==> src/rtl/bolucu_pkg.sv <==
// Shared encodings and constants for the bolucu iterative divider.
// Operation codes mirror the RV32M funct3 low bits for DIV/DIVU/REM/REMU.
package bolucu_pkg;

  localparam logic [1:0] BOL_DIV  = 2'b00;
  localparam logic [1:0] BOL_DIVU = 2'b01;
  localparam logic [1:0] BOL_REM  = 2'b10;
  localparam logic [1:0] BOL_REMU = 2'b11;

  localparam logic [1:0] BOSTA  = 2'd0;
  localparam logic [1:0] BOL    = 2'd1;
  localparam logic [1:0] DUZELT = 2'd2;
  localparam logic [1:0] SONUC  = 2'd3;

  localparam int unsigned BOL_ADIM    = 32;
  localparam int unsigned BOL_GECIKME = 34;

  function automatic logic isaretli(input logic [1:0] islem);
    return ~islem[0];
  endfunction

  function automatic logic kalan_mi(input logic [1:0] islem);
    return islem[1];
  endfunction

endpackage

==> src/rtl/bolucu_toplayici.sv <==
// toplayici: 32-bit Kogge-Stone prefix adder with carry in/out.
// Used by bolucu for the trial subtraction of each restoring step.
module toplayici (
  input  logic [31:0] islec0_i,
  input  logic [31:0] islec1_i,
  input  logic        carry_i,
  output logic [31:0] toplam_o,
  output logic        carry_o
);

  logic [31:0] w_g [6];
  logic [31:0] w_p [6];
  logic [32:0] w_c;

  always_comb begin
    w_g[0] = islec0_i & islec1_i;
    w_p[0] = islec0_i ^ islec1_i;
    for (int unsigned s = 1; s < 6; s++) begin
      for (int unsigned i = 0; i < 32; i++) begin
        if (i >= (32'd1 << (s - 1))) begin
          w_g[s][i] = w_g[s-1][i] | (w_p[s-1][i] & w_g[s-1][i - (32'd1 << (s - 1))]);
          w_p[s][i] = w_p[s-1][i] & w_p[s-1][i - (32'd1 << (s - 1))];
        end else begin
          w_g[s][i] = w_g[s-1][i];
          w_p[s][i] = w_p[s-1][i];
        end
      end
    end
    // Group terms span down to bit 0, so carry_i folds in with one AND-OR per bit.
    w_c[0] = carry_i;
    for (int unsigned i = 0; i < 32; i++) begin
      w_c[i+1] = w_g[5][i] | (w_p[5][i] & carry_i);
    end
    toplam_o = w_p[0] ^ w_c[31:0];
    carry_o  = w_c[32];
  end

endmodule

==> src/rtl/bolucu.sv <==
// bolucu: iterative restoring divider for RV32M DIV/DIVU/REM/REMU,
// one quotient bit per cycle, valid/ready on both request and result.
module bolucu #(
  parameter int unsigned XLEN = 32
) (
  input  logic            clk_i,
  input  logic            rst_i,
  input  logic            istek_gecerli_i,
  output logic            istek_hazir_o,
  input  logic [1:0]      islem_i,
  input  logic [XLEN-1:0] bolunen_i,
  input  logic [XLEN-1:0] bolen_i,
  output logic            sonuc_gecerli_o,
  input  logic            sonuc_hazir_i,
  output logic [XLEN-1:0] sonuc_o
);
  import bolucu_pkg::*;

  logic [1:0]      r_durum;
  logic [1:0]      r_islem;
  logic [XLEN-1:0] r_bolen;
  logic [XLEN-1:0] r_kalan;
  logic [XLEN-1:0] r_bolum;
  logic [XLEN-1:0] r_sonuc;
  logic [5:0]      r_sayac;
  logic            r_q_neg;
  logic            r_r_neg;

  logic            w_isaretli;
  logic [XLEN-1:0] w_abs_a;
  logic [XLEN-1:0] w_abs_b;
  logic            w_sifir;
  logic            w_tasma;
  logic [XLEN-1:0] w_r_kay;
  logic            w_r_ust;
  logic [XLEN-1:0] w_bolen_tumler;
  logic [XLEN-1:0] w_fark;
  logic            w_carry;
  logic            w_borcsuz;
  logic [XLEN-1:0] w_secim;
  logic            w_negatif;
  logic [XLEN-1:0] w_duzeltilmis;

  assign w_isaretli = isaretli(islem_i);
  assign w_abs_a    = (w_isaretli & bolunen_i[XLEN-1]) ? ~bolunen_i + 1'b1 : bolunen_i;
  assign w_abs_b    = (w_isaretli & bolen_i[XLEN-1])   ? ~bolen_i + 1'b1   : bolen_i;
  assign w_sifir    = (bolen_i == '0);
  assign w_tasma    = w_isaretli && (bolunen_i == {1'b1, {(XLEN-1){1'b0}}}) && (bolen_i == '1);

  // Shifted-out MSB of R means R' >= 2^32 > divisor, so the step cannot borrow.
  assign w_r_ust        = r_kalan[XLEN-1];
  assign w_r_kay        = {r_kalan[XLEN-2:0], r_bolum[XLEN-1]};
  assign w_bolen_tumler = ~r_bolen;
  assign w_borcsuz      = w_r_ust | w_carry;

  toplayici u_toplayici (
    .islec0_i (w_r_kay),
    .islec1_i (w_bolen_tumler),
    .carry_i  (1'b1),
    .toplam_o (w_fark),
    .carry_o  (w_carry)
  );

  assign w_secim       = kalan_mi(r_islem) ? r_kalan : r_bolum;
  assign w_negatif     = isaretli(r_islem) & (kalan_mi(r_islem) ? r_r_neg : r_q_neg);
  assign w_duzeltilmis = w_negatif ? ~w_secim + 1'b1 : w_secim;

  always_ff @(posedge clk_i) begin
    if (rst_i) begin
      r_durum <= BOSTA;
      r_islem <= '0;
      r_bolen <= '0;
      r_kalan <= '0;
      r_bolum <= '0;
      r_sonuc <= '0;
      r_sayac <= '0;
      r_q_neg <= 1'b0;
      r_r_neg <= 1'b0;
    end else begin
      case (r_durum)
        BOSTA: begin
          if (istek_gecerli_i) begin
            r_islem <= islem_i;
            if (w_sifir) begin
              r_sonuc <= kalan_mi(islem_i) ? bolunen_i : '1;
              r_durum <= SONUC;
            end else if (w_tasma) begin
              r_sonuc <= kalan_mi(islem_i) ? '0 : bolunen_i;
              r_durum <= SONUC;
            end else begin
              r_bolen <= w_abs_b;
              r_bolum <= w_abs_a;
              r_kalan <= '0;
              r_sayac <= '0;
              r_q_neg <= w_isaretli & (bolunen_i[XLEN-1] ^ bolen_i[XLEN-1]);
              r_r_neg <= w_isaretli & bolunen_i[XLEN-1];
              r_durum <= BOL;
            end
          end
        end
        BOL: begin
          r_kalan <= w_borcsuz ? w_fark : w_r_kay;
          r_bolum <= {r_bolum[XLEN-2:0], w_borcsuz};
          r_sayac <= r_sayac + 6'd1;
          if (r_sayac == 6'(BOL_ADIM - 1)) begin
            r_durum <= DUZELT;
          end
        end
        DUZELT: begin
          r_sonuc <= w_duzeltilmis;
          r_durum <= SONUC;
        end
        SONUC: begin
          if (sonuc_hazir_i) begin
            r_durum <= BOSTA;
          end
        end
        default: r_durum <= BOSTA;
      endcase
    end
  end

  assign istek_hazir_o   = (r_durum == BOSTA);
  assign sonuc_gecerli_o = (r_durum == SONUC);
  assign sonuc_o         = r_sonuc;

endmodule

==> config.mk <==
export PLATFORM = asap7
export DESIGN_NAME = bolucu
export DESIGN_NICKNAME = d
export VERILOG_FILES = /design/src/rtl/bolucu_pkg.sv /design/src/rtl/bolucu_toplayici.sv /design/src/rtl/bolucu.sv
export SDC_FILE = /design/constraint.sdc
export NUM_CORES = 1
export LEC_CHECK = 0
export BUFFER_PORTS_ARGS = -buffer_cell BUFx2_ASAP7_75t_R
export CAP_MARGIN = 20
export CORE_MARGIN = 1
export CORE_UTILIZATION = 45
export CORNER = TC
export CTS_CLUSTER_SIZE = 30
export DETAILED_ROUTE_END_ITERATION = 10
export HOLD_SLACK_MARGIN = 12.0
export MAX_ROUTING_LAYER = M5
export PLACE_DENSITY = 0.63
export SETUP_SLACK_MARGIN = 2.0
export SLEW_MARGIN = 20
export SYNTH_ARGS = -nofsm -noshare
export SYNTH_HDL_FRONTEND = slang
export SYNTH_SLANG_ARGS = --single-unit
==> constraint.sdc <==
# times in ps, capacitances in fF
create_clock -name clk_i -period 430 [get_ports clk_i]
set_input_delay 21.5 -clock clk_i [delete_from_list [all_inputs] [get_ports clk_i]]
set_output_delay 21.5 -clock clk_i [all_outputs]
set_load 5 [all_outputs]
; Yosys cells after proc, flatten, opt, wreduce, memory -nomap -nowiden
; Index checks and enable logic that the tools add are counted.
[word_totals]
ff_bits = 140
inputBits = 70
out_inout_bits = 34
wordCells = 502
[classes]
add_sub_neg = 4
n_eq_ne = 12
muxes = 30
n_bitwise = 436
reduce_logical = 11
[ops]
columns = operator, n
row1 = two-way mux 32 bit, 16
row2 = bitwise AND 1 bit, 262
row3 = case mux 32 bit (2 select lines), 3
row4 = OR 1 bit, 162
row5 = NOT 32 bit, 4
row6 = "adder 32 x 1 -> 32 bit, second input constant", 3
row7 = "equality test 32 bit, second input constant", 2
row8 = bitwise XOR 32 bit, 2
row9 = bitwise AND 32 bit, 1
row10 = logical NOT 32 bit, 1
row11 = two-way mux 6 bit, 3
row12 = case mux 6 bit (2 select lines), 1
row13 = two-way mux 2 bit, 5
row14 = "inequality test 2 bit, second input constant", 4
row15 = case mux 2 bit (4 select lines), 1
row16 = AND reduction 4 bit, 2
row17 = "adder 6 x 1 -> 6 bit, second input constant", 1
row18 = "equality test 6 x 5 -> 1 bit, second input constant", 1
row19 = AND reduction 3 bit, 2
row20 = "equality test 2 bit, second input constant", 2
row21 = NOT 1 bit, 4
row22 = nonzero test 2 bit, 2
row23 = "inequality test 3 x 1 -> 1 bit, second input constant", 1
row24 = "equality test 2 x 1 -> 1 bit, second input constant", 1
row25 = 6 further kinds, 7

; Longest topological paths before layout
; Gate-level depths: netlist of the first run.
[depth]
ltp_word = 16
depth_mapped = 13
ltp_nobuf = 10

; Cells and area by module
; Synthesis of the first run repeated with hierarchy kept, for this count alone.
[unflattened]
cells_unflattened = 1554
area_unflattened_um2 = 186.478
[modules_own_cells]
columns = module, n_inst, cells_each, area_each_um2, seq_area_each_um2
row1 = bolucu, 1, 1251, 150.495, 40.824
row2 = toplayici, 1, 303, 35.983, 0.000

; Worst setup path after synthesis of the first run
; OpenSTA, ideal clock, no wires.
[synth_path]
path_kind = flip-flop to flip-flop
startpoint = register r_kalan[2]
endpoint = register r_kalan[25]
setup_ps = 6.8
arrival_ps = 446.4
t_required_ps = 423.2
setup_slack_ps = -23.1
stages_incl_launch_ff = 13
path_buffers = 2
synth_period_minus_slack_ps = 453.1
path_cell_list = DFFHQNx1 > XOR2x2 > OR4x1 > AOI211x1 > OA31x2 > OA211x2 > OA31x2 > OA211x2 > BUFx2 > BUFx2 > NOR2x1 > AO22x1 > OA211x2
[synth_via]
elab_chain_cells = 14
elab_cells_between_ends = 38
classes_between = mux: 2 / bitwise: 36
[synth_lines]
columns = element, line
row1 = start: declaration, bolucu.sv:22  ; logic [XLEN-1:0] r_kalan;
row2 = start signal: assignment, bolucu.sv:102  ; r_kalan <= w_borcsuz ? w_fark : w_r_kay;
row3 = bitwise XOR 32 bit, bolucu_toplayici.sv:17  ; w_p[0] = islec0_i ^ islec1_i;
row4 = "bitwise AND 1 bit, on equally long branches", "bolucu_toplayici.sv:21, bolucu_toplayici.sv:22"
row5 = OR 1 bit / bitwise AND 1 bit (equally long branches), bolucu_toplayici.sv:21  ; w_g[s][i] = w_g[s-1][i] | (w_p[s-1][i] & w_g[s-1][i - (32'd1 << (s - 1))]);
row6 = OR 1 bit, bolucu_toplayici.sv:21
row7 = bitwise AND 1 bit, bolucu_toplayici.sv:21
row8 = OR 1 bit, bolucu_toplayici.sv:21
row9 = bitwise AND 1 bit, bolucu_toplayici.sv:21
row10 = OR 1 bit, bolucu_toplayici.sv:21
row11 = bitwise AND 1 bit, bolucu_toplayici.sv:21
row12 = OR 1 bit, bolucu_toplayici.sv:21
row13 = OR 1 bit, bolucu_toplayici.sv:32  ; w_c[i+1] = w_g[5][i] | (w_p[5][i] & carry_i);
row14 = OR 1 bit, bolucu.sv:54  ; assign w_borcsuz = w_r_ust | w_carry;
row15 = two-way mux 32 bit *, bolucu.sv:102
row16 = case mux 32 bit (2 select lines) *, bolucu.sv:80  ; case (r_durum)
; Every way passes the cells marked *; elsewhere a longest branch is shown, timed or not.
; A chain may end at the register's enable or synchronous reset.

; Worst setup path in the final report of the first run
[layout_path]
startpoint = register r_kalan[1]
endpoint = register r_kalan[26]
[layout_via]
elab_chain_cells = 14
elab_cells_between_ends = 35
classes_between = mux: 2 / bitwise: 33
[layout_lines]
columns = element, line
row1 = bitwise AND 32 bit / bitwise XOR 32 bit (equally long branches), "bolucu_toplayici.sv:16, bolucu_toplayici.sv:17"
row2 = "bitwise AND 1 bit, on equally long branches", "bolucu_toplayici.sv:21, bolucu_toplayici.sv:22"
row3 = OR 1 bit / bitwise AND 1 bit (equally long branches), bolucu_toplayici.sv:21
row4 = bitwise AND 1 bit / OR 1 bit (equally long branches), bolucu_toplayici.sv:21
row5 = OR 1 bit / bitwise AND 1 bit (equally long branches), bolucu_toplayici.sv:21
row6 = bitwise AND 1 bit / OR 1 bit (equally long branches), bolucu_toplayici.sv:21
row7 = OR 1 bit / bitwise AND 1 bit (equally long branches), bolucu_toplayici.sv:21
row8 = OR 1 bit, bolucu_toplayici.sv:21
row9 = bitwise AND 1 bit, bolucu_toplayici.sv:21
row10 = OR 1 bit, bolucu_toplayici.sv:21
row11 = OR 1 bit, bolucu_toplayici.sv:32
row12 = bitwise XOR 32 bit / OR 1 bit (equally long branches), "bolucu_toplayici.sv:34, bolucu.sv:54"
row13 = two-way mux 32 bit *, bolucu.sv:102
row14 = case mux 32 bit (2 select lines) *, bolucu.sv:80
; Marks and branches as above.

==> run metrics, run 1 <==
Tot Pwr=1.48 mW; final hold slack=15.7 ps; Setup-failing EPs final=0; Slew HR=0.352; P per Cell Area=7130 mW/mm^2; post-route cell area=208 sq um; Slew @ Worst Pin=207 ps; grt ovf=0; drt pass-1 iters=4; area delta synth->final=17.5%; first-pass GRT wire length=7150 um; CP required=509 ps; Setup crit start kind=flip-flop; VDD IR max=3220 uV; fin crit period=427 ps; Clk pin slew, worst setup/hold paths=17 ps; DR iter-0 viols=369; CP Data Arrival Time=506 ps; Die H=21.8 um; Placed Instances=1,708; root buf cell=BUFx4; core area=390 sq um; Layout Skew=6.95 ps; largest family of logic cells by synthesized area=compound AO/OA/AOI/OAI gates; Final TNS setup=0 ps; #FFs+latches synth=140; class of the worst hold path=input port to flip-flop; Worst Setup End Kind=flip-flop; via count=14,700; Final Max Slew Viols=0; Critical Path Fanout Max=5; Worst Slack Setup Final=2.99 ps; largest net degree at the start of global routing=69; Yosys cell types=36; share of cells above drive strength 1=0.553; fill count=2,052; Vias/cell=7.92; Fin. Hold Viols=0; simple-gate share of the synthesized area=0.198; cell count after synthesis=1,446; vias in the first global route=13,200; max-cap viol count=0; CTS tree=built; Compound-Gate Fraction of Synth Area=0.308; maximum buffer depth of the clock tree=2; XOR/XNOR share of the synthesized area=0.161; full die area=476 sq um; DR top layer=M5; f_max=2.34 GHz; Clock Latency Late Sink=89 ps; Cell Area, Placed=192 sq um; Mapped Nets=1,516; Total Nets Final=1,765; Final Non-Filler Cells=1,854; synth warn=1; Sink Count=140; total track usage=0.153; Final Cycle Share=0.993; dpl ws=6.44 ps; CP Class=flip-flop to flip-flop; Adder-Cell Fraction of Synth Area=0.0349; cell leakage power=205 nW; Seq/Total Area, Yosys=0.231; Ports=104; FP Rows=73; synthesized area=177 sq um; drt total wl=4790 um; Layout Utilization=0.533; per-cell routed wire length=2.59 um; H-tree levels=4; M3 wire length=2350 um; die width=21.8 um; DRC Markers=0; DP HPWL=3590 um; Syn Area/Cell=0.122 sq um; starting density of the core=0.454; port buffer count=103; DRT M2 WL=1910 um; RD Place Congestion=0.676; run status=finished clean; Num CTS Buffers=17; Post-DRT Antenna Nets=0; WL M4=382 um; RSZ-0062 raised after global routing=yes; Antenna Cells=0
logic make-up after synthesis:
group / Yosys count
buffers and inverters: 202
XOR/XNOR: 178
AO/OA/AOI/OAI: 491
flip-flops: 140
adder cells (fa/ha/maj): 47
AND/OR/NAND/NOR: 388
synth_stat cells:
| cell | n | share of area |
|---|---|---|
| AND2x2 | 113 | 0.056 |
| AOI211x1 | 30 | 0.030 |
| AO222x2 | 2 | 0.0020 |
| DFFHQNx1 | 140 | 0.23 |
| OA21x2 | 85 | 0.049 |
| OA211x2 | 109 | 0.072 |
| AO221x1 | 5 | 0.0041 |
| AND3x2 | 1 | 0.00058 |
| OAI21x1 | 16 | 0.011 |
| NOR2x2 | 1 | 0.00082 |
| BUFx2 | 95 | 0.039 |
| AOI21x1 | 17 | 0.011 |
| AO31x2 | 2 | 0.0026 |
| XNOR2x2 | 116 | 0.11 |
| NAND3x1 | 4 | 0.0036 |
| XOR2x2 | 62 | 0.056 |
| AND5x1 | 5 | 0.0033 |
| BUFx3 | 3 | 0.0015 |
| NOR2x1 | 24 | 0.012 |
| AO21x1 | 165 | 0.082 |
| OR3x1 | 43 | 0.021 |
| OR2x2 | 33 | 0.016 |
| OR5x1 | 5 | 0.0033 |
| AND4x1 | 16 | 0.0092 |
| AO22x1 | 11 | 0.0082 |
| MAJx2 | 47 | 0.035 |
| NAND2x1 | 83 | 0.041 |
| AO211x2 | 3 | 0.0040 |
| AO32x1 | 38 | 0.025 |
| OA22x2 | 1 | 0.00082 |
| OAI22x1 | 3 | 0.0025 |
| AOI22x1 | 1 | 0.00082 |
| OR4x1 | 17 | 0.0098 |
| INVx1 | 104 | 0.026 |
| AND3x1 | 43 | 0.021 |
| OA31x2 | 3 | 0.0037 |
critical path: stages, from the launching register on:
cell      delay (ps)
DFFHQNx1          65
INVx1             26
AO22x1            28
AND4x1            44
OA31x2            35
OA211x2           32
OA31x2            30
OA211x2           36
BUFx3             30
OA21x2            27
XNOR2x2           34
AO32x1            29
per-layer routing:
metal | global-route usage | vias to the layer above
M7 | - | -
M6 | - | 0
M5 | 0.0284 | 0
M4 | 0.0228 | 130
M3 | 0.242 | 770
M2 | 0.276 | 8161
M1 | - | 5626
final cells by class:
cell class                      count  area [sq um]  share of cell area
Multi-Input combinational cell   1105           125               0.602
Sequential cell                   140          40.8               0.197
Timing Repair Buffer              327          26.6               0.128
Clock buffer                       25          5.53              0.0266
Inverter                          104          4.58              0.0220
Tap cell                          146          4.26              0.0205
Clock inverter                      7         0.875             0.00421
registers in the layout, indices dropped and copies added, names as in the netlist:
register,cells
r_bolen,32
sonuc_o,32
r_q_neg,1
r_bolum,32
r_sayac,6
r_islem,2
r_kalan,32
r_durum,2
r_r_neg,1
final timing paths:
path / from / endpoint / slack, ps / cells after the start
worst max-delay path: r_kalan[1]$_SDFFE_PP0P_ / r_kalan[26]$_SDFFE_PP0P_ / 3 / 11
worst min register to register: sonuc_o[11]$_SDFFE_PP0P_ / sonuc_o[11]$_SDFFE_PP0P_ / 60 / 1
worst max register to register: r_kalan[1]$_SDFFE_PP0P_ / r_kalan[26]$_SDFFE_PP0P_ / 3 / 11
worst min-delay path: rst_i / r_kalan[26]$_SDFFE_PP0P_ / 16 / 3
placed cells by master (no fill, tap or decap), types with 16 or more instances in the layout:
cell	n
DFFHQNx1	140
XOR2x2	62
OR2x2	32
AOI211x1	30
AND2x2	113
MAJx2	47
AND3x1	42
OR4x1	17
OA211x2	109
BUFx10	20
OAI21x1	16
AO21x1	164
BUFx2	205
OA21x2	85
OR3x1	43
BUFx3	105
NOR2x1	23
XNOR2x2	116
INVx1	102
AO32x1	38
NAND2x1	83
AOI21x1	17
timing repair:
| action | in CTS | in global routing |
|---|---|---|
| setup buffers | 0 | 10 |
| hold buffers | 100 | 1 |
| gates resized for setup | 0 | 9 |
| endpoints found under the hold margin | 61 | 1 |
| endpoints found under the setup margin | 0 | 32 |
power by group:
| part | total, mW | leakage (nW) | internal (mW) | switching (mW) |
|---|---|---|---|---|
| logic | 0.563 | 164 | 0.306 | 0.257 |
| registers | 0.460 | 31.2 | 0.431 | 0.0293 |
| clock network | 0.457 | 9.18 | 0.278 | 0.178 |
No activity file was read; power rests on OpenSTA's default activity.
==> inputs of run 2 (changes only) <==
--- a/config.mk
+++ b/config.mk
@@ -9,3 +9,3 @@
 export CAP_MARGIN = 20
-export CORE_MARGIN = 1
+export CORE_MARGIN = 0.75
 export CORE_UTILIZATION = 45
@@ -14,2 +14,3 @@
 export DETAILED_ROUTE_END_ITERATION = 10
+export GPL_TIMING_DRIVEN = 0
 export HOLD_SLACK_MARGIN = 12.0
--- a/constraint.sdc
+++ b/constraint.sdc
@@ -4,2 +4,2 @@
 set_output_delay 21.5 -clock clk_i [all_outputs]
-set_load 5 [all_outputs]
+set_load 2 [all_outputs]
==> run 2 against run 1 <==
Net effect:
- global-route usage increased by 2.4 points
- sequential cell count unchanged
- sequential power about the same
- largest cell class unchanged
- the flow now finishes with violations (negative setup slack)
- wire length increased by 8.2%
- clock power increased by 4%
- final cell count increased by 0.54%
- clock skew decreased by 1.0 ps
- worst setup slack got worse by 12 ps
- critical path depth unchanged
- first-iteration DRC count decreased by 8.1%
==> run metrics, run 2 (same netlist as run 1, synthesis figures left out) <==
Fin. Hold Viols=0; reg2reg path depth=11; Total Nets Final=1,777; starting density of the core=0.454; CP required=510 ps; full die area=455 sq um; delay of the slowest critical-path stage=69 ps; per-cell routed wire length=2.78 um; Setup crit start kind=flip-flop; fill count=2,124; port buffer count=101; Setup-failing EPs final=24; Post-DRT Antenna Nets=0; drt pass-1 iters=4; grt ovf=0; most frequent cells in the layout=BUFx2, AO21x1, DFFHQNx1; max-cap viol count=0; Sw Ratio=0.305; Clock Latency Late Sink=88 ps; Critical path buffers and inverters=1; via count=15,100; Worst Setup End Kind=flip-flop; R2R Path End=r_kalan[14]$_SDFFE_PP0P_; Worst Slack Setup Final=-9.30 ps; DRT M2 WL=1990 um; Die H=21.3 um; Internal Power=1.04 mW; drt total wl=5190 um; FF/Latch Area=40.9 sq um; worst hold path startpoint=bolen_i[11]; area delta synth->final=17.1%; Slew @ Worst Pin=102 ps; Num CTS Buffers=17; Worst R2R Start=r_kalan[2]$_SDFFE_PP0P_; CP cell instances=XOR2x2 > OR4x1 > AOI211x1 > OA31x2 > OA211x2 > OA31x2 > OA211x2 > BUFx6f > OA21x2 > XNOR2x2 > AO32x1; Final Cycle Share=1.02; Flop pwr share=0.307; Clk pin slew, worst setup/hold paths=16 ps; M3 wire length=2470 um; Placed Instances=1,693; Sink Count=140; Final TNS setup=-144 ps; CP Class=flip-flop to flip-flop; class of the worst hold path=input port to flip-flop; RSZ-0062 raised after global routing=yes; share of cells above drive strength 1=0.561; Slew HR=0.681; most common cell after layout, fill and taps aside=BUFx2; Critical Path Fanout Max=5; share of total power in the clock network=0.317; P per Cell Area=7230 mW/mm^2; fin crit period=439 ps; Net Sw Power=0.457 mW; Min-Delay Endpoint=r_bolen[11]$_SDFFE_PP0P_; Antenna Cells=0; Layout Skew=5.92 ps; violated checks=negative setup slack; FP Rows=73; family with the most delay on the worst path=compound AO/OA/AOI/OAI gates; Ports=104; DRC Markers=0; maximum buffer depth of the clock tree=2; Hold Path Depth=6; run status=finished, violations left; flop-to-flop setup slack=-9 ps; cell leakage power=200 nW; WL M4=618 um; total track usage=0.177; die width=21.3 um; Final Non-Filler Cells=1,864; first-pass GRT wire length=7620 um; CP Data Arrival Time=520 ps; Final Max Slew Viols=0; largest net degree at the start of global routing=17; core area=390 sq um; multi-input combinational cell area=125 sq um; f_max=2.28 GHz; H-tree levels=4; Vias/cell=8.11; CTS tree=built; Crit-path slowest cell=DFFHQNx2; VDD IR max=2790 uV; root buf cell=BUFx4; DP HPWL=3990 um; DR iter-0 viols=339; Comb pwr share=0.376; vias in the first global route=13,500; RD Place Congestion=0.697
run 2: cell types whose count changed in the layout (fill, tap and decap cells not counted), sizes merged:
cell and change:
BUF +13, INV -3, CKINVDC -1, OA211 +1
run 2: power groups by stage:
stage / Clock [mW] / Combinational (mW) / Sequential (mW)
2_1_floorplan: 0 / 0.436 / 0.466
3_3_place_gp: 0 / 0.518 / 0.472
3_5_place_dp: 0 / 0.521 / 0.472
4_1_cts: 0.477 / 0.551 / 0.459
5_1_grt: 0.491 / 0.583 / 0.461
6_report: 0.475 / 0.563 / 0.460
run 2: worst reg2reg max path, stage by stage (launching register included):
cell and delay, ps:
DFFHQNx2 69, XOR2x2 33, OR4x1 41, AOI211x1 23
OA31x2 39, OA211x2 34, OA31x2 31, OA211x2 43
BUFx6f 31, OA21x2 24, XNOR2x2 34, AO32x1 29
run 2: stage by stage:
stage | setup WS (ps) | utilization | hold slack (ps) | instance area (sq um) | power [mW]
after floorplan | -6.53 | - | 24.6 | 177 | 0.902
after global placement | -113 | 0.485 | 44.0 | 189 | 0.990
after detailed placement | -115 | 0.485 | 43.6 | 189 | 0.993
after CTS | -3.24 | 0.529 | 13.6 | 206 | 1.49
after global routing | -19.1 | 0.531 | 12.2 | 207 | 1.53
final | -9.30 | 0.531 | 17.8 | 207 | 1.50
run 2: layout make-up:
cell class | count | share of cell area
multi-input combinational | 1106 | 0.604
sequential | 140 | 0.198
tap | 146 | 0.0206
timing repair buffer | 243 | 0.0877
clock inverter | 3 | 0.00134
buffer | 95 | 0.0365
inverter | 104 | 0.0222
clock buffer | 27 | 0.0300
run 2: worst max-delay path by stage:
stage	slack, ps	to	cells past startpoint	from
after floorplan	-7	r_bolum[1]$_SDFFE_PP0P_	11	bolen_i[0]
after global placement	-113	r_bolum[28]$_SDFFE_PP0P_	11	bolen_i[0]
after detailed placement	-115	r_bolum[28]$_SDFFE_PP0P_	11	bolen_i[0]
after CTS	-3	r_kalan[3]$_SDFFE_PP0P_	12	r_bolen[5]$_SDFFE_PP0P_
after global routing	-19	r_kalan[22]$_SDFFE_PP0P_	11	r_kalan[2]$_SDFFE_PP0P_
final	-9	r_kalan[14]$_SDFFE_PP0P_	11	r_kalan[2]$_SDFFE_PP0P_
run 2: routing by layer:
| layer | part of all wire | GRT usage | vias up |
|---|---|---|---|
| M7 | 0 | - | - |
| M6 | 0 | - | 0 |
| M5 | 0.021 | 0.0231 | 0 |
| M4 | 0.12 | 0.0375 | 122 |
| M3 | 0.48 | 0.271 | 1026 |
| M2 | 0.38 | 0.329 | 8318 |
| M1 | - | - | 5651 |
run 2: repair_timing:
item,in CTS,in global routing
setup buffers,18,6
pin swaps,26,6
gates cloned,4,0
hold buffers,114,2
gates resized for setup,25,13
setup endpoints to repair,81,58
endpoints found under the hold margin,70,2
==> inputs of run 3 (changes only) <==
- CAP_MARGIN: 20 -> not set
- CORE_UTILIZATION: 45 -> 39
- PLACE_DENSITY: 0.63 -> 0.56
==> run 3 against run 2 <==
Net effect:
- the run still ends with negative setup slack unresolved
- maximum frequency is 2.3% lower
- non-clock buffer count is 54 lower
- clock power is 16% higher
- via count is 2.7% lower
- power is 4.4% higher
- count of clock-buffer cells in the layout is 1 lower
- global-route usage is 1.6 points lower
- largest power group is now the clock network
- largest cell class unchanged
- combinational power is 2% lower
- critical path depth is 1 higher
- final cell count is 2.4% lower
==> run metrics, run 3 (same netlist as run 1, synthesis figures left out) <==
run status=finished, violations left; violated checks=negative setup slack; die width=22.8 um; Critical Path Fanout Max=8; DP HPWL=4220 um; Final TNS setup=-453 ps; Die H=22.8 um; cell leakage power=200 nW; largest net degree at the start of global routing=17; busiest grt layer=M2; per-cell routed wire length=2.92 um; root buf cell=BUFx8; final hold slack=14.6 ps; Worst Slack Setup Final=-19.8 ps; drt total wl=5320 um; core area=448 sq um; class of the worst hold path=input port to flip-flop; Layout Utilization=0.457; GRT M4 Usage=0.0285; flop-to-flop setup slack=-20 ps; Sink Count=140; via count=14,700; max-cap viol count=0; RD Place Congestion=0.658; Internal Power=1.09 mW; Slew @ Worst Pin=117 ps; drt pass-1 iters=4; fill count=2,421; Antenna Cells=0; f_max=2.22 GHz; CP required=501 ps; share of cells above drive strength 1=0.549; Net Sw Power=0.477 mW; share of total power in the clock network=0.353; Crit-path slowest cell=DFFHQNx1; Setup crit start kind=flip-flop; port buffer count=101; Worst R2R Start=r_kalan[1]$_SDFFE_PP0P_; Worst Setup End Kind=flip-flop; Setup-failing EPs final=33; maximum buffer depth of the clock tree=2; Comb pwr share=0.352; Hold Path Depth=5; delay of the slowest critical-path stage=49 ps; Cell Area, Placed=189 sq um; total track usage=0.161; Post-DRT Antenna Nets=0; Final Max Slew Viols=0; R2R Path End=r_kalan[19]$_SDFFE_PP0P_; Total Nets Final=1,722; Flop pwr share=0.295; Clock Latency Late Sink=82 ps; area delta synth->final=15.8%; Num CTS Buffers=17; Slew HR=0.635; DRC Markers=0; DR iter-0 viols=358; fin crit period=450 ps; most common cell after layout, fill and taps aside=BUFx2; Clk pin slew, worst setup/hold paths=15 ps; CP cell instances=BUFx3 > XOR2x2 > OR4x1 > AOI211x1 > OA31x2 > OA211x2 > OA31x2 > OA211x2 > BUFx6f > OA21x2 > XNOR2x2 > AO32x1; GR Layer Usage M3=0.243; vias in the first global route=13,200; reg2reg path depth=12; Layout Skew=8.31 ps; CTS tree=built; routing usage on M2=0.306; most frequent cells in the layout=BUFx2, AO21x1, DFFHQNx1; RSZ-0062 raised after global routing=yes; CP Data Arrival Time=521 ps; Ports=104; starting density of the core=0.395; Final Cycle Share=1.05; CP Class=flip-flop to flip-flop; grt ovf=0; full die area=519 sq um; FP Rows=78; worst hold path startpoint=bolunen_i[17]; Fin. Hold Viols=0; Sw Ratio=0.305; first-pass GRT wire length=7750 um; Vias/cell=8.08; VDD IR max=3630 uV; P per Cell Area=7640 mW/mm^2; H-tree levels=4; Min-Delay Endpoint=r_bolum[17]$_SDFFE_PP0P_; post-route cell area=205 sq um
run 3: worst max-delay path by stage:
stage / from / depth (start not counted) / slack (ps) / endpoint
floorplan: bolen_i[0] / 11 / -7 / r_bolum[1]$_SDFFE_PP0P_
global placement: bolen_i[0] / 11 / -122 / r_bolum[28]$_SDFFE_PP0P_
detailed placement: bolen_i[0] / 11 / -122 / r_bolum[28]$_SDFFE_PP0P_
CTS: r_kalan[1]$_SDFFE_PP0P_ / 12 / -15 / r_kalan[19]$_SDFFE_PP0P_
global route: r_kalan[1]$_SDFFE_PP0P_ / 12 / -28 / r_kalan[19]$_SDFFE_PP0P_
finish: r_kalan[1]$_SDFFE_PP0P_ / 12 / -20 / r_kalan[19]$_SDFFE_PP0P_
run 3: repair_timing:
action	4_1_cts	5_1_grt
pin swaps	30	14
endpoints found under the setup margin	114	82
endpoints found under the hold margin	42	1
gates resized for setup	27	11
hold buffers	54	1
setup buffers	23	8
gates cloned	3	0
run 3: through the flow:
| stage | cells | worst slack (ps) | total power, mW |
|---|---|---|---|
| final | 1820 | -19.8 | 1.56 |
| after global routing | 1820 | -28.3 | 1.60 |
| after CTS | 1812 | -15.2 | 1.56 |
| after detailed placement | 1703 | -122 | 0.996 |
| after global placement | 1703 | -122 | 0.994 |
| after floorplan | 1446 | -6.53 | 0.902 |
run 3: critical path, delay by kind of cell, from the launching register on:
kind	cells	cell delay, ps
AO/OA/AOI/OAI	7	229
XOR/XNOR	2	61
buffers and inverters	2	51
flip-flops	1	49
AND/OR/NAND/NOR	1	40
run 3: cell type report:
type | count | area (sq um) | area share
Multi-Input combinational cell | 1105 | 125 | 0.611
Sequential cell | 140 | 40.9 | 0.200
Timing Repair Buffer | 189 | 14.4 | 0.0705
Buffer | 95 | 7.45 | 0.0364
Clock buffer | 26 | 7.26 | 0.0355
Inverter | 104 | 4.58 | 0.0224
Tap cell | 156 | 4.55 | 0.0222
Clock inverter | 5 | 0.452 | 0.00221
run 3: power by group through the flow:
stage | logic, mW | registers, mW | clock network, mW
2_1_floorplan | 0.436 | 0.466 | 0
3_3_place_gp | 0.522 | 0.472 | 0
3_5_place_dp | 0.524 | 0.472 | 0
4_1_cts | 0.543 | 0.461 | 0.556
5_1_grt | 0.572 | 0.463 | 0.568
6_report | 0.550 | 0.461 | 0.552
run 3: per-layer routing:
metal | vias up | wire [um]
M7 | - | 0
M1 | 5539 | -
M6 | 0 | 0
M4 | 118 | 467
M2 | 8209 | 2230
M3 | 840 | 2500
M5 | 0 | 124
